### config.mk
export PLATFORM = asap7
export DESIGN_NAME = param_computational_unit_flat
export DESIGN_NICKNAME = d
export VERILOG_FILES = /design/src/rtl/param_computational_unit_if.sv /design/src/rtl/param_computational_unit.sv /design/src/flat_wrapper.sv
export SDC_FILE = /design/constraint.sdc
export NUM_CORES = 1
export LEC_CHECK = 0
export BUFFER_PORTS_ARGS = -buffer_cell BUFx2_ASAP7_75t_R
export CORE_UTILIZATION = 60
export CORNER = BC
export CTS_CLUSTER_DIAMETER = 30
export CTS_CLUSTER_SIZE = 20
export DETAILED_ROUTE_END_ITERATION = 8
export PLACE_DENSITY = 0.83
export SYNTH_ARGS = -nofsm -noshare
export SYNTH_HDL_FRONTEND = slang
export SYNTH_SLANG_ARGS = --single-unit
### constraint.sdc
# times in ps, capacitances in fF
create_clock -name clk -period 498 [get_ports clk]
set_input_delay 24.9 -clock clk [delete_from_list [all_inputs] [get_ports clk]]
set_output_delay 24.9 -clock clk [all_outputs]
set_load 0.5 [all_outputs]
### src/rtl/param_computational_unit_if.sv
// Decoder-facing bundle for param_computational_unit: selects/enables/operands in,
// bus, registers and status out.
interface param_computational_unit_if #(
   parameter int DW      = 4,
   parameter int IDX_EXT = 1
);
   logic [3:0]            source_sel;
   logic [3:0]            alu_op;
   logic [DW-1:0]         imm;
   logic [DW-1:0]         i_pins;
   logic [DW-1:0]         dm;
   logic                  x_sel;
   logic                  y_sel;
   logic                  i_sel;
   logic [8:0]            reg_en;
   logic                  clr_ext;
   logic                  set_ext;
   logic [DW-1:0]         data_bus;
   logic [DW-1:0]         o_reg;
   logic [DW+IDX_EXT-1:0] i_ext;
   logic [DW-1:0]         r;
   logic                  r_eq_0;
   logic                  busy;

   modport master (
      output source_sel, alu_op, imm, i_pins, dm, x_sel, y_sel, i_sel, reg_en, clr_ext, set_ext,
      input  data_bus, o_reg, i_ext, r, r_eq_0, busy
   );

   modport slave (
      input  source_sel, alu_op, imm, i_pins, dm, x_sel, y_sel, i_sel, reg_en, clr_ext, set_ext,
      output data_bus, o_reg, i_ext, r, r_eq_0, busy
   );
endinterface

### src/rtl/param_computational_unit.sv
// Datapath for the 4-bit MCU core: data registers, bus mux, index + extension, ALU with
// sequential shift-add multiplier. Optional macro SAT_ARITH_EN: unsigned saturating add/sub.
module param_computational_unit #(
   parameter int DW      = 4,
   parameter int IDX_EXT = 1
) (
   input  logic                      clk,
   input  logic                      reset,
   param_computational_unit_if.slave bus
);
   localparam int CW = $clog2(DW) + 1;
   localparam logic [0:0] ST_IDLE = 1'b0;
   localparam logic [0:0] ST_RUN  = 1'b1;

   // gp[0..3] = x0, x1, y0, y1, enabled by reg_en[3:0]
   logic [3:0][DW-1:0]  gp_q, gp_d;
   logic [DW-1:0]       m_q, m_d;
   logic [DW-1:0]       i_q, i_d;
   logic [DW-1:0]       o_q, o_d;
   logic [IDX_EXT-1:0]  ext_q, ext_d;
   logic [DW-1:0]       r_q, r_d;
   logic                z_q, z_d;

   logic [0:0]          state_q, state_d;
   logic [2*DW-1:0]     mcand_q, mcand_d;
   logic [DW-1:0]       mplier_q, mplier_d;
   logic [2*DW-1:0]     acc_q, acc_d;
   logic [CW-1:0]       cnt_q, cnt_d;
   logic                hi_q, hi_d;

   logic [DW-1:0]       data_bus;
   logic [DW-1:0]       x_op, y_op;
   logic [DW:0]         i_sum, add_w, sub_w;
   logic [DW-1:0]       alu_res;
   logic                single_op, mul_op, mul_start, mul_last;
   logic [2*DW-1:0]     acc_step;
   logic [DW-1:0]       mul_res;
   logic                unused_en7;

   assign unused_en7 = bus.reg_en[7];

   // ---------------- data bus source mux ----------------
   always_comb begin
      data_bus = '0;
      case (bus.source_sel)
         4'd0:    data_bus = gp_q[0];
         4'd1:    data_bus = gp_q[1];
         4'd2:    data_bus = gp_q[2];
         4'd3:    data_bus = gp_q[3];
         4'd4:    data_bus = r_q;
         4'd5:    data_bus = m_q;
         4'd6:    data_bus = i_q;
         4'd7:    data_bus = bus.dm;
         4'd8:    data_bus = bus.imm;
         4'd9:    data_bus = bus.i_pins;
         4'd10:   data_bus = DW'(ext_q);
         default: data_bus = '0;
      endcase
   end

   // ---------------- plain data registers ----------------
   always_comb begin
      gp_d = gp_q;
      for (int k = 0; k < 4; k++) begin
         if (bus.reg_en[k]) gp_d[k] = data_bus;
      end
      m_d = bus.reg_en[5] ? data_bus : m_q;
      o_d = bus.reg_en[8] ? data_bus : o_q;
   end

   // ---------------- index and extension ----------------
   assign i_sum = {1'b0, i_q} + {1'b0, m_q};

   always_comb begin
      i_d = i_q;
      if (bus.reg_en[6]) i_d = bus.i_sel ? i_sum[DW-1:0] : data_bus;
   end

   always_comb begin
      ext_d = ext_q;
      if (bus.clr_ext)
         ext_d = '0;
      else if (bus.set_ext)
         ext_d = '1;
      else if (bus.reg_en[6] && bus.i_sel && i_sum[DW])
         ext_d = ext_q + IDX_EXT'(1);
   end

   // ---------------- single-cycle ALU ----------------
   assign x_op  = bus.x_sel ? gp_q[1] : gp_q[0];
   assign y_op  = bus.y_sel ? gp_q[3] : gp_q[2];
   assign add_w = {1'b0, x_op} + {1'b0, y_op};
   assign sub_w = {1'b0, x_op} - {1'b0, y_op};

   always_comb begin
      alu_res = '0;
      case (bus.alu_op)
         4'd0: alu_res = '0 - x_op;
`ifdef SAT_ARITH_EN
         // sub_w[DW] is the borrow, add_w[DW] the carry
         4'd1: alu_res = sub_w[DW] ? '0 : sub_w[DW-1:0];
         4'd2: alu_res = add_w[DW] ? '1 : add_w[DW-1:0];
`else
         4'd1: alu_res = sub_w[DW-1:0];
         4'd2: alu_res = add_w[DW-1:0];
`endif
         4'd5: alu_res = x_op ^ y_op;
         4'd6: alu_res = x_op & y_op;
         4'd7: alu_res = ~x_op;
         default: alu_res = '0;
      endcase
   end

   assign single_op = (bus.alu_op <= 4'd2) || (bus.alu_op >= 4'd5 && bus.alu_op <= 4'd7);
   assign mul_op    = (bus.alu_op == 4'd3) || (bus.alu_op == 4'd4);
   assign mul_start = bus.reg_en[4] && (state_q == ST_IDLE) && mul_op;

   // ---------------- shift-add multiplier ----------------
   assign acc_step = mplier_q[0] ? (acc_q + mcand_q) : acc_q;
   assign mul_last = (cnt_q == CW'(DW - 1));
   assign mul_res  = hi_q ? acc_step[2*DW-1:DW] : acc_step[DW-1:0];

   always_comb begin
      state_d  = state_q;
      mcand_d  = mcand_q;
      mplier_d = mplier_q;
      acc_d    = acc_q;
      cnt_d    = cnt_q;
      hi_d     = hi_q;
      if (state_q == ST_IDLE) begin
         if (mul_start) begin
            state_d  = ST_RUN;
            mcand_d  = {{DW{1'b0}}, x_op};
            mplier_d = y_op;
            acc_d    = '0;
            cnt_d    = '0;
            hi_d     = (bus.alu_op == 4'd3);
         end
      end else begin
         acc_d    = acc_step;
         mcand_d  = {mcand_q[2*DW-2:0], 1'b0};
         mplier_d = {1'b0, mplier_q[DW-1:1]};
         cnt_d    = cnt_q + CW'(1);
         if (mul_last) state_d = ST_IDLE;
      end
   end

   // ---------------- result register and zero flag ----------------
   always_comb begin
      r_d = r_q;
      z_d = z_q;
      if (state_q == ST_IDLE) begin
         if (bus.reg_en[4] && single_op) begin
            r_d = alu_res;
            z_d = (alu_res == '0);
         end
      end else if (mul_last) begin
         r_d = mul_res;
         z_d = (mul_res == '0);
      end
   end

   always_ff @(posedge clk or posedge reset) begin
      if (reset) begin
         gp_q     <= '0;
         m_q      <= '0;
         i_q      <= '0;
         o_q      <= '0;
         ext_q    <= '0;
         r_q      <= '0;
         z_q      <= 1'b1;
         state_q  <= ST_IDLE;
         mcand_q  <= '0;
         mplier_q <= '0;
         acc_q    <= '0;
         cnt_q    <= '0;
         hi_q     <= 1'b0;
      end else begin
         gp_q     <= gp_d;
         m_q      <= m_d;
         i_q      <= i_d;
         o_q      <= o_d;
         ext_q    <= ext_d;
         r_q      <= r_d;
         z_q      <= z_d;
         state_q  <= state_d;
         mcand_q  <= mcand_d;
         mplier_q <= mplier_d;
         acc_q    <= acc_d;
         cnt_q    <= cnt_d;
         hi_q     <= hi_d;
      end
   end

   assign bus.data_bus = data_bus;
   assign bus.o_reg    = o_q;
   assign bus.i_ext    = {ext_q, i_q};
   assign bus.r        = r_q;
   assign bus.r_eq_0   = z_q;
   assign bus.busy     = (state_q == ST_RUN);
endmodule
### src/flat_wrapper.sv
// flat-port wrapper written by rule: the top's interface ports become plain ports
module param_computational_unit_flat 
#(
   parameter int DW      = 4,
   parameter int IDX_EXT = 1
)
  (clk, reset, bus_source_sel, bus_alu_op, bus_imm, bus_i_pins, bus_dm, bus_x_sel, bus_y_sel, bus_i_sel, bus_reg_en, bus_clr_ext, bus_set_ext, bus_data_bus, bus_o_reg, bus_i_ext, bus_r, bus_r_eq_0, bus_busy);
  param_computational_unit_if #(.DW(DW), .IDX_EXT(IDX_EXT)) bus_i ();
  input  logic clk;
  input  logic reset;
  input wire logic [$bits(bus_i.source_sel)-1:0] bus_source_sel;
  input wire logic [$bits(bus_i.alu_op)-1:0] bus_alu_op;
  input wire logic [$bits(bus_i.imm)-1:0] bus_imm;
  input wire logic [$bits(bus_i.i_pins)-1:0] bus_i_pins;
  input wire logic [$bits(bus_i.dm)-1:0] bus_dm;
  input wire logic [$bits(bus_i.x_sel)-1:0] bus_x_sel;
  input wire logic [$bits(bus_i.y_sel)-1:0] bus_y_sel;
  input wire logic [$bits(bus_i.i_sel)-1:0] bus_i_sel;
  input wire logic [$bits(bus_i.reg_en)-1:0] bus_reg_en;
  input wire logic [$bits(bus_i.clr_ext)-1:0] bus_clr_ext;
  input wire logic [$bits(bus_i.set_ext)-1:0] bus_set_ext;
  output wire logic [$bits(bus_i.data_bus)-1:0] bus_data_bus;
  output wire logic [$bits(bus_i.o_reg)-1:0] bus_o_reg;
  output wire logic [$bits(bus_i.i_ext)-1:0] bus_i_ext;
  output wire logic [$bits(bus_i.r)-1:0] bus_r;
  output wire logic [$bits(bus_i.r_eq_0)-1:0] bus_r_eq_0;
  output wire logic [$bits(bus_i.busy)-1:0] bus_busy;
  assign bus_i.source_sel = bus_source_sel;
  assign bus_i.alu_op = bus_alu_op;
  assign bus_i.imm = bus_imm;
  assign bus_i.i_pins = bus_i_pins;
  assign bus_i.dm = bus_dm;
  assign bus_i.x_sel = bus_x_sel;
  assign bus_i.y_sel = bus_y_sel;
  assign bus_i.i_sel = bus_i_sel;
  assign bus_i.reg_en = bus_reg_en;
  assign bus_i.clr_ext = bus_clr_ext;
  assign bus_i.set_ext = bus_set_ext;
  assign bus_data_bus = bus_i.data_bus;
  assign bus_o_reg = bus_i.o_reg;
  assign bus_i_ext = bus_i.i_ext;
  assign bus_r = bus_i.r;
  assign bus_r_eq_0 = bus_i.r_eq_0;
  assign bus_busy = bus_i.busy;
  param_computational_unit #(.DW(DW), .IDX_EXT(IDX_EXT)) u_core (.clk(clk), .reset(reset), .bus(bus_i));
endmodule
Yosys cells after proc, flatten, opt, wreduce, memory -nomap -nowiden
Index checks and enable logic that the tools add are counted.
- bitwise operators: 4
- reductions and logical operators: 17
- multiplexer cells: 27
- eq/ne operators: 19
- add/sub/neg operators: 7
- $lt $le $gt $ge: 3
- operators by type and width (cell ; count):
    case mux 4 bit (11 select lines) ; 1
    2-to-1 mux 8 bit ; 5
    2-to-1 mux 4 bit ; 9
    equality test 4 x 3 -> 1 bit (second input constant) ; 8
    case mux 4 bit (6 select lines) ; 1
    equality test 4 x 2 -> 1 bit (second input constant) ; 4
    zero test 4 bit ; 4
    equality test 4 bit (second input constant) ; 3
    2-to-1 mux 1 bit ; 9
    adder 8 bit ; 1
    equality test 4 x 1 -> 1 bit (second input constant) ; 2
    logical AND 1 bit ; 6
    2-to-1 mux 3 bit ; 2
    adder 4 x 4 -> 5 bit ; 1
    adder 4 bit ; 1
    AND 4 bit ; 1
    >= comparator 4 x 3 -> 1 bit (second input constant) ; 1
    less-or-equal comparator 4 x 2 -> 1 bit (second input constant) ; 1
    less-or-equal comparator 4 x 3 -> 1 bit (second input constant) ; 1
    inverter 4 bit ; 1
    AND reduction 2 bit ; 2
    nonzero test 2 bit ; 2
    subtractor 1 x 4 -> 4 bit (first input constant) ; 1
    subtractor 4 bit ; 1
    8 further kinds ; 9
- register bits: 59
- logic and storage cells: 93
- output and inout bits: 19

Logic depth before layout (Yosys ltp)
Gate-level depths: netlist (run 1).
- depth in word-level cells: 6
- depth in mapped cells: 16

Worst setup path before layout (run 1)
Ideal clock, no wire load.
- path kind: register -> register
- start point: reg u_core.mcand_q[0]
- end point: reg u_core.z_q, in the netlist u_core.bus.r_eq_0
- cell stages (with the launch flop): 17
- slack: 123.0 ps
- library setup time: 14.7 ps
- arrival time: 360.3 ps
- path buffers: 0
- cells stage by stage: DFFASRHQNx1 NOR2x1 FAx1 OA21x2 OR3x2 AND2x2 MAJx2 MAJx2 INVx1 FAx1 NOR2x1 AO21x1 AO221x1 INVx1 AND4x1 AND5x1 AO211x2
- longest elaborated chain between the ends: 6
- RTL lines (what ; RTL line ; source):
    start: declaration ; param_computational_unit.sv:25 ; logic [2*DW-1:0] mcand_q, mcand_d;
    start signal: assignment ; param_computational_unit.sv:187 ; mcand_q <= mcand_d;
    adder 8 bit ; param_computational_unit.sv:119 ; assign acc_step = mplier_q[0] ? (acc_q + mcand_q) : acc_q;
    2-to-1 mux 8 bit ; param_computational_unit.sv:119 ;
    2-to-1 mux 4 bit ; param_computational_unit.sv:121 ; assign mul_res = hi_q ? acc_step[2*DW-1:DW] : acc_step[DW-1:0];
    zero test 4 bit ; param_computational_unit.sv:159 ; z_d = (mul_res == '0);
    2-to-1 mux 1 bit ; param_computational_unit.sv:157 ; end else if (mul_last) begin
    2-to-1 mux 1 bit ; param_computational_unit.sv:152 ; if (state_q == ST_IDLE) begin
    end signal: assignment ; param_computational_unit.sv:185 ; z_q <= z_d;
    end: declaration ; param_computational_unit.sv:22 ; logic z_q, z_d;
Every way passes these cells. The select of a mux whose other input is x is not followed.
A chain may end at the register's enable or synchronous reset.

Final worst setup path (run 1)
Ends and elaborated chain as after synthesis.

==> flow_summary.json, run 1 <==
{
  "whs_endpoint": "u_core.hi_q",
  "drc": 0,
  "r2r_slack_ps": 96,
  "fin_crit_sh_pct": 80.7,
  "synthFlopType": "DFFASRHQNx1",
  "die_h_um": 12.6,
  "dieArea_um2": 159,
  "cap_violations": 0,
  "synth_comb_area_leader": "simple AND/OR/NAND/NOR gates",
  "rr_worst_depth": 16,
  "cp_max_fo": 5,
  "power.leakage_nw": 40.4,
  "postSynthCellCount": 545,
  "syn_area_um2": 67.5,
  "path_clk_slew_ps": 21,
  "synth_compound_area_share_pct": 23.8,
  "cts_buffer_depth": 2,
  "final_nets": 688,
  "cts.hold.buffers_added": 6,
  "finalCriticalPeriod_ps": 402,
  "slowest_delay_ps": 59,
  "hold_path_depth": 3,
  "num_vias": 5255,
  "top_regs": "u_core.gp_q (16), u_core.acc_q (8), u_core.mcand_q (8)",
  "track_usage_pct": 10.3,
  "fin_tns_setup_ps": 0,
  "async_flop_share_pct": 100,
  "initial_core_util_pct": 62.5,
  "critPathSlowestCell": "DFFASRHQNx1",
  "stdcell_area_um2": 76.2,
  "critPathArrivalTime_ps": 434,
  "ant_nets": 0,
  "critPathLaunchType": "flop",
  "top_layer_used": "M6",
  "n_antenna_cell": 0,
  "reg2reg_from": "u_core.mcand_q[0]",
  "io_pins": 55,
  "clock-sinks": 59,
  "ys_warn_count": 1,
  "overflow": 0,
  "placed_area_um2": 73.7,
  "cp_top_family": "simple AND/OR/NAND/NOR gates",
  "grt_pass1_vias": 4764,
  "largest_reg_flops": 16,
  "cts_tree": "built",
  "drive_above_1_share_pct": 32.3,
  "holdCritPathClass": "in2reg",
  "cts_resized": 0,
  "power_density_nw_per_um2": 13700,
  "first_pass_iters": 4,
  "synth-simple-area-share_pct": 26.6,
  "fmaxAchievable_mhz": 2490,
  "seq_area_frac_synth_pct": 33.1,
  "port_buffers": 53,
  "synth-xor-area-share_pct": 4.51,
  "finalMaxSlewViolations": 0,
  "status": "finished, final reports clean",
  "root_buffer": "BUFx2",
  "cp_data_required_time_ps": 530,
  "syn_to_final_growth_pct": 12.8,
  "setup.worst_path.end_class": "flop",
  "via_per_inst": 7.26,
  "gp_congestion": 0.567,
  "htree_levels": 3,
  "wirelength_um": 1360,
  "drtIter0Drc": 218,
  "clock_skew_ps": 3.97,
  "setup_violations": 0,
  "synth_cell_types": 41,
  "drt-m2-wl_um": 496,
  "dieWidth_um": 12.6,
  "grt_setup_unrepaired": "false",
  "yosys_register_bits": 59,
  "critical_path.cell_chain": "NOR2x1 -> FAx1 -> OA21x2 -> OR3x2 -> AND2x2 -> MAJx2 -> MAJx2 -> INVx1 -> FAx1 -> NOR2x1 -> AO21x1 -> AO221x1 -> INVx1 -> AND4x1 -> AND5x1 -> AO211x2",
  "post_drt_wl_per_cell_um": 1.87,
  "tightest_slew_ps": 221,
  "grt_pass1_wl_um": 2200,
  "core_area_um2": 108,
  "holdCritStartpoint": "bus_alu_op[2]",
  "hold_violations": 0,
  "r2r-end": "u_core.bus.r_eq_0",
  "synthAdderAreaFrac_pct": 2.50,
  "m3_length_um": 658,
  "grt_max_degree": 37,
  "syn_avg_cell_area_um2": 0.124,
  "cts_setup_buffers": 0,
  "dp_hpwl_um": 1020,
  "slew_headroom_pct": 30.8,
  "rows": 38,
  "numCtsBuffers": 9,
  "dr_wl_m4_um": 152,
  "largest_register": "u_core.gp_q",
  "critPathKind": "reg2reg",
  "clk_latency_ps": 46,
  "peakVddDrop_mv": 5.63,
  "path_buf_inv": 2
}
## cell usage in the layout (no fill, tap or decap), drive strengths merged, types with 7 or more instances in the layout
| cell | Yosys | routed |
|---|---|---|
| OA21 | 43 | 43 |
| AO21 | 36 | 36 |
| DFFASRHQN | 59 | 59 |
| AOI21 | 9 | 9 |
| OR2 | 10 | 10 |
| TIEHI | 1 | 59 |
| NAND2 | 58 | 58 |
| AND3 | 20 | 20 |
| FA | 7 | 7 |
| XNOR2 | 13 | 13 |
| BUF | 35 | 80 |
| OAI21 | 14 | 14 |
| OR4 | 12 | 12 |
| NOR2 | 17 | 17 |
| OR3 | 30 | 30 |
| AND4 | 10 | 10 |
| INV | 83 | 83 |
| AND2 | 26 | 26 |
| OA211 | 14 | 14 |
## worst max path at each step
stage | start | to | slack (ps) | cells after the start
after global placement | u_core.mcand_q[0] | u_core.bus.r_eq_0 | 108 | 16
final | u_core.mcand_q[0] | u_core.bus.r_eq_0 | 96 | 16
after global routing | u_core.mcand_q[0] | u_core.bus.r_eq_0 | 85 | 16
after detailed placement | u_core.mcand_q[0] | u_core.bus.r_eq_0 | 103 | 16
after floorplan | u_core.mcand_q[0] | u_core.bus.r_eq_0 | 123 | 16
after CTS | u_core.mcand_q[0] | u_core.bus.r_eq_0 | 97 | 16
## logic make-up (layout without fill, tap and decap cells)
family / after synthesis / count (layout)
other: 1 / 59
buffers and inverters: 118 / 163
adders and majority gates: 9 / 9
xor gates and xnor gates: 19 / 19
and+or+nand+nor: 195 / 195
DFF: 59 / 59
AOI/OAI and AO/OA: 144 / 144
## layer usage
metal	vias to the layer above	track usage [%]
M7	-	0
M5	2	3.64
M1	1972	-
M4	45	2.76
M2	2875	24.5
M3	361	20.0
M6	0	0
## cell usage after synthesis (3+ instances only)
library cell,instances,share of area (%)
OR4x1,12,1.8
AND2x2,26,3.4
OR3x1,28,3.6
AO21x1,36,4.7
AOI211x1,5,1.3
AND5x1,3,0.52
AOI21x1,9,1.6
DFFASRHQNx1,59,33
OA21x2,43,6.5
AO221x1,3,0.65
BUFx3,4,0.52
NOR2x1,17,2.2
AND3x1,20,2.6
OAI21x1,14,2.4
BUFx2,30,3.2
INVx1,81,5.2
XOR2x2,6,1.4
OA211x2,14,2.4
OR2x2,9,1.2
OR5x1,5,0.86
XNOR2x2,13,3.1
FAx1,7,2.1
OA22x2,4,0.86
NAND2x1,58,7.5
AO32x1,6,1.0
AND4x1,10,1.5
## where the power goes
group | leakage, nW | internal [W] | switching, W | total (W)
combinational | 32.2 | 0.000298 | 0.000276 | 0.000574
sequential | 6.81 | 0.000238 | 0.0000837 | 0.000322
clock | 1.38 | 0.0000822 | 0.0000627 | 0.000145
total | 40.4 | 0.000618 | 0.000422 | 0.00104
## metrics by stage
step / setup WS [ps] / power [W] / std cells / util (%) / hold slack [ps]
after floorplan: 123 / 0.000832 / 603 / - / 20.7
after global placement: 108 / 0.000883 / 699 / 68.2 / 34.8
after detailed placement: 103 / 0.000894 / 699 / 68.2 / 35.0
after CTS: 96.6 / 0.00104 / 719 / 70.2 / 0.0309
after global routing: 84.7 / 0.00108 / 724 / 70.5 / 0.287
final: 96.0 / 0.00104 / 724 / 70.5 / 3.95
## layout make-up
| type | instances | area, µm² |
|---|---|---|
| clock buffers | 14 | 1.71 |
| flip-flops and latches | 59 | 22.4 |
| fillers | 597 | 31.9 |
| tie cells | 59 | 2.58 |
| multi-input cells | 367 | 38.8 |
| repair buffers | 66 | 4.84 |
| well taps | 76 | 2.22 |
| inverters | 83 | 3.66 |
## tightest hold or removal path, cell delays in order
cell     delay, ps
BUFx2           16
OR5x1           17
NAND2x1          6
No activity file was read; power rests on OpenSTA's default activity.
==> inputs of run 2 (changes only) <==
==> constraint.sdc (replaced) <==
# times in ps, capacitances in fF
create_clock -name clk -period 411 [get_ports clk]
set_input_delay 20.55 -clock clk [delete_from_list [all_inputs] [get_ports clk]]
set_output_delay 20.55 -clock clk [all_outputs]
set_load 0.5 [all_outputs]
==> run 2 against run 1 <==
  * Combinational power increased by 24%
  * Critical path depth stayed put
  * Flip-flop and latch count is the same
  * Final cell count rose by 1.4%
  * Sequential power is 17% higher
  * Setup slack worse by 79 ps
  * Critical endpoint unchanged
  * Largest cell class unchanged
==> flow_summary.json, run 2 (synthesis gave the netlist of run 1 again) <==
{
  "dieArea_um2": 159,
  "cap_violations": 0,
  "dp_hpwl_um": 1020,
  "critPathArrivalTime_ps": 427,
  "post_drt_wl_per_cell_um": 1.86,
  "grt_pass1_vias": 4840,
  "r2r_slack_ps": 17,
  "fin_ws_ps": 17.3,
  "r2r-end": "u_core.bus.r_eq_0",
  "final_nets": 696,
  "power_density_nw_per_um2": 16400,
  "num_vias": 5295,
  "fin_tns_setup_ps": 0,
  "ant_nets": 0,
  "drt-m2-wl_um": 505,
  "grt_pass1_wl_um": 2270,
  "syn_to_final_growth_pct": 13.9,
  "drtIter0Drc": 140,
  "top_layer_used": "M5",
  "setup.worst_path.end_class": "flop",
  "grt_setup_unrepaired": "false",
  "track_usage_pct": 10.7,
  "peakVddDrop_mv": 6.43,
  "slowest_delay_ps": 55,
  "n_antenna_cell": 0,
  "drive_above_1_share_pct": 33.3,
  "die_h_um": 12.6,
  "slew_headroom_pct": 69.9,
  "power.leakage_nw": 41.0,
  "cp_max_fo": 5,
  "crit_path_frequent_cell": "INVx1",
  "fin_crit_sh_pct": 95.8,
  "critPathLaunchType": "flop",
  "largest_register": "u_core.gp_q",
  "nFillCells": 604,
  "mostFrequentLayoutCells": "81 x INVx1, 78 x BUFx2, 59 x DFFASRHQNx1, 59 x TIEHIx1, 58 x NAND2x1",
  "rr_worst_depth": 16,
  "top_regs": "u_core.gp_q (16), u_core.acc_q (8), u_core.mcand_q (8)",
  "clock_skew_ps": 4.83,
  "reg2reg_from": "u_core.mcand_q[1]",
  "holdCritPathClass": "in2async",
  "io_pins": 55,
  "root_buffer": "BUFx2",
  "htree_levels": 3,
  "setup_violations": 0,
  "overflow": 0,
  "wirelength_um": 1360,
  "first_pass_iters": 4,
  "drc": 0,
  "cts_tree": "built",
  "cts_buffer_depth": 2,
  "numCtsBuffers": 9,
  "grt_max_degree": 60,
  "cp_data_required_time_ps": 444,
  "rows": 38,
  "path_clk_slew_ps": 22,
  "fin_hold_ws_ps": 5.99,
  "dieWidth_um": 12.6,
  "gp_congestion": 0.560,
  "m3_length_um": 653,
  "final_common_cell": "INVx1",
  "core_area_um2": 108,
  "initial_core_util_pct": 62.5,
  "finalCriticalPeriod_ps": 394,
  "cp_top_family": "simple AND/OR/NAND/NOR gates",
  "critical_path.cell_chain": "INVx1 -> FAx1 -> OA21x2 -> OR3x2 -> AND2x2 -> MAJx2 -> MAJx2 -> INVx1 -> FAx1 -> NOR2x1 -> AO21x1 -> AO221x1 -> INVx1 -> AND4x1 -> AND5x1 -> AO211x2",
  "status": "finished, final reports clean",
  "multi_input_area_um2": 38.8,
  "via_per_inst": 7.21,
  "port_buffers": 53,
  "utilization_pct": 71.2,
  "clock-sinks": 59,
  "pre_cts_ws_ps": 21.9,
  "hold_violations": 0,
  "critPathKind": "reg2reg",
  "path_buf_inv": 3,
  "critPathSlowestCell": "DFFASRHQNx1",
  "finalMaxSlewViolations": 0,
  "tightest_slew_ps": 96.2,
  "fmaxAchievable_mhz": 2540,
  "largest_reg_flops": 16,
  "clk_latency_ps": 47,
  "seqCellArea_um2": 22.4,
  "dr_wl_m4_um": 155
}
[run 2: changes by cell type in the layout (fill, tap and decap cells not counted)]
| cell | change |
|---|---|
| INVx4 | +2 |
| BUFx12 | -2 |
| BUFx8 | +2 |
| BUFx2 | +5 |
| BUFx3 | +2 |
| BUFx6f | +1 |
[run 2: what timing repair did]
item                       4_1_cts  5_1_grt
setup endpoints to repair        0        0
setup buffers                    0        0
gates resized for setup          0        0
hold endpoints to repair        66        0
hold buffers                    16        0
[run 2: worst max path at each step]
| stage | slack, ps | endpoint | from | depth (start not counted) |
|---|---|---|---|---|
| 2_1_floorplan | 36 | u_core.bus.r_eq_0 | u_core.mcand_q[0] | 16 |
| 3_3_place_gp | 27 | u_core.bus.r_eq_0 | u_core.mcand_q[1] | 16 |
| 3_5_place_dp | 22 | u_core.bus.r_eq_0 | u_core.mcand_q[1] | 16 |
| 4_1_cts | 17 | u_core.bus.r_eq_0 | u_core.mcand_q[1] | 16 |
| 5_1_grt | 3 | u_core.bus.r_eq_0 | u_core.mcand_q[1] | 16 |
| 6_report | 17 | u_core.bus.r_eq_0 | u_core.mcand_q[1] | 16 |
[run 2: final cells by class]
cell class,count,area share (%)
Tie cell,59,3.36
Multi-Input combinational cell,367,50.4
Sequential cell,59,29.1
Clock inverter,2,0.227
Clock buffer,14,2.07
Inverter,83,4.76
Tap cell,76,2.88
Timing Repair Buffer,74,7.18
[run 2: worst register-to-register path: stages (launching register included)]
cell and delay, ps:
DFFASRHQNx1 55, INVx1 18, FAx1 22, OA21x2 18, OR3x2 30, AND2x2 20, MAJx2 20, MAJx2 20
INVx1 9, FAx1 34, NOR2x1 14, AO21x1 18, AO221x1 27, INVx1 8, AND4x1 22, AND5x1 31
AO211x2 19
[run 2: metrics by stage]
stage / cells / instance area (µm²) / total power (W)
after floorplan: 603 / 70.1 / 0.00101
after global placement: 702 / 74.0 / 0.00107
after detailed placement: 702 / 74.0 / 0.00109
after CTS: 734 / 76.9 / 0.00126
after global routing: 734 / 76.9 / 0.00131
final: 734 / 76.9 / 0.00126
[run 2: per-layer routing]
metal	vias to the layer above	track usage (%)
M7	-	0
M6	0	0
M5	0	3.74
M4	50	2.66
M3	393	20.5
M2	2862	25.7
M1	1990	-
[run 2: power by group]
part | internal (W) | leakage (nW) | switching (W) | total (W)
Sequential | 0.000288 | 6.81 | 0.0000899 | 0.000378
Combinational | 0.000364 | 32.8 | 0.000345 | 0.000709
Clock | 0.0000917 | 1.36 | 0.0000818 | 0.000173
Total | 0.000743 | 41.0 | 0.000517 | 0.00126
==> inputs of run 3 (changes only) <==
==> constraint.sdc (replaced) <==
# times in ps, capacitances in fF
create_clock -name clk -period 434 [get_ports clk]
set_input_delay 21.7 -clock clk [delete_from_list [all_inputs] [get_ports clk]]
set_output_delay 21.7 -clock clk [all_outputs]
set_load 0.5 [all_outputs]
==> run 3 against run 2 <==
  * Non-clock buffer count fell by 3
  * Worst hold slack better by 2.9 ps
  * Clock skew decreased by 1.3 ps
  * Critical endpoint unchanged
  * Largest power group unchanged
==> flow_summary.json, run 3 (synthesis gave the netlist of run 1 again) <==
{
  "status": "finished, final reports clean",
  "via_per_inst": 7.26,
  "first_pass_iters": 4,
  "drtIter0Drc": 156,
  "crit_path_frequent_cell": "INVx1",
  "drive_above_1_share_pct": 32.9,
  "fin_crit_sh_pct": 91.6,
  "wirelength_um": 1380,
  "holdCritStartpoint": "bus_reg_en[8]",
  "largest_register": "u_core.gp_q",
  "grt_pass1_vias": 4874,
  "ant_nets": 0,
  "cp_data_required_time_ps": 467,
  "n_antenna_cell": 0,
  "power_density_nw_per_um2": 15400,
  "numCtsBuffers": 9,
  "track_usage_pct": 10.6,
  "finalMaxSlewViolations": 0,
  "r2r_slack_ps": 37,
  "reg2reg_from": "u_core.mcand_q[1]",
  "path_clk_slew_ps": 24,
  "critPathKind": "reg2reg",
  "dieWidth_um": 12.6,
  "largest_reg_flops": 16,
  "cts_tree": "built",
  "final_nets": 693,
  "cts_buffer_depth": 2,
  "path_buf_inv": 3,
  "root_buffer": "BUFx2",
  "grt_pass1_wl_um": 2250,
  "peakVddDrop_mv": 6.81,
  "clock_skew_ps": 3.48,
  "dpl.cell_count": 700,
  "num_vias": 5302,
  "tightest_slew_ps": 186,
  "stdcell_count": 730,
  "cp_max_fo": 5,
  "port_buffers": 53,
  "fin_ws_ps": 36.5,
  "cap_violations": 0,
  "seqCellArea_um2": 22.4,
  "gp_congestion": 0.561,
  "multi_input_area_um2": 38.8,
  "critPathArrivalTime_ps": 431,
  "top_regs": "u_core.gp_q (16), u_core.acc_q (8), u_core.mcand_q (8)",
  "initial_core_util_pct": 62.5,
  "syn_to_final_growth_pct": 13.1,
  "path_depth": 16,
  "holdCritPathClass": "in2reg",
  "r2r-end": "u_core.bus.r_eq_0",
  "slew_headroom_pct": 41.7,
  "hold_violations": 0,
  "post_drt_wl_per_cell_um": 1.89,
  "critPathSlowestCell": "DFFASRHQNx1",
  "cts_resized": 0,
  "stdcell_area_um2": 76.4,
  "setup_violations": 0,
  "die_h_um": 12.6,
  "grt_max_degree": 32,
  "rows": 38,
  "dieArea_um2": 159,
  "mostFrequentLayoutCells": "81 x INVx1, 77 x BUFx2, 59 x DFFASRHQNx1, 59 x TIEHIx1, 58 x NAND2x1",
  "grt_setup_unrepaired": "false",
  "power.leakage_nw": 40.5,
  "core_area_um2": 108,
  "fmaxAchievable_mhz": 2520,
  "clk_latency_ps": 46,
  "placed_area_um2": 73.8,
  "critPathLaunchType": "flop",
  "htree_levels": 3,
  "whs_endpoint": "u_core.bus.o_reg[2]",
  "slowest_delay_ps": 56,
  "io_pins": 55,
  "dp_hpwl_um": 1050,
  "pre_cts_ws_ps": 41.6,
  "finalCriticalPeriod_ps": 397,
  "hold_path_depth": 4,
  "drc": 0,
  "overflow": 0,
  "critical_path.cell_chain": "INVx1 -> FAx1 -> OA21x2 -> OR3x2 -> AND2x2 -> MAJx2 -> MAJx2 -> INVx1 -> FAx1 -> NOR2x1 -> AO21x1 -> AO221x1 -> INVx1 -> AND4x1 -> AND5x1 -> AO211x2",
  "clock-sinks": 59,
  "final_common_cell": "INVx1",
  "cp_top_family": "simple AND/OR/NAND/NOR gates",
  "nFillCells": 581,
  "fin_tns_setup_ps": 0,
  "rr_worst_depth": 16,
  "setup.worst_path.end_class": "flop"
}
run 3: changes by cell type in the layout (fill, tap and decap cells not counted):
cell / before / now
BUFx3: 4 / 2
BUFx8: 4 / 2
INVx3: 0 / 2
INVx4: 2 / 0
BUFx2: 78 / 77
INVx5: 0 / 1
run 3: area by class of cell:
| cell class | instances | area share (%) |
|---|---|---|
| timing repair buffer | 71 | 6.91 |
| clock inverter | 3 | 0.324 |
| multi-input combinational | 367 | 50.8 |
| inverter | 83 | 4.79 |
| tap | 76 | 2.90 |
| clock buffer | 12 | 1.62 |
| tie | 59 | 3.38 |
| sequential | 59 | 29.3 |
run 3: worst reg2reg max path: stages (launching register included):
cell	delay, ps
DFFASRHQNx1	56
INVx1	18
FAx1	22
OA21x2	18
OR3x2	30
AND2x2	20
MAJx2	20
MAJx2	20
INVx1	9
FAx1	34
NOR2x1	13
AO21x1	19
AO221x1	26
INVx1	8
AND4x1	22
AND5x1	31
AO211x2	19
run 3: report_power, final:
part	switching, W	leakage (nW)	total [W]	internal (W)
registers	0.0000846	6.81	0.000357	0.000273
logic	0.000329	32.6	0.000674	0.000345
clock network	0.0000787	1.10	0.000147	0.0000678
run 3: timing repair:
| action | CTS | global route |
|---|---|---|
| hold endpoints to repair | 27 | 0 |
| hold buffers | 15 | 0 |
| setup buffers | 0 | 0 |
run 3: worst max-delay path by stage:
stage / start / to / slack (ps)
detailed placement: u_core.mcand_q[0] / u_core.bus.r_eq_0 / 42
global placement: u_core.mcand_q[0] / u_core.bus.r_eq_0 / 47
finish: u_core.mcand_q[1] / u_core.bus.r_eq_0 / 37
global route: u_core.mcand_q[0] / u_core.bus.r_eq_0 / 25
floorplan: u_core.mcand_q[0] / u_core.bus.r_eq_0 / 59
CTS: u_core.mcand_q[0] / u_core.bus.r_eq_0 / 36
run 3: through the flow:
stage / hold WS [ps] / utilization [%] / power (W)
5_1_grt: 5.06 / 70.7 / 0.00122
3_5_place_dp: 31.8 / 68.3 / 0.00103
3_3_place_gp: 31.6 / 68.3 / 0.00101
4_1_cts: 6.91 / 70.7 / 0.00118
2_1_floorplan: 17.5 / - / 0.000954
6_report: 8.85 / 70.7 / 0.00118
run 3: metal layers:
metal / track usage [%] / wire length (µm) / vias up
M3: 20.8 / 681 / 401
M4: 2.32 / 155 / 41
M1: - / - / 1983
M7: 0 / 0 / -
M6: 0 / 0 / 0
M2: 25.4 / 497 / 2877
M5: 3.64 / 45 / 0
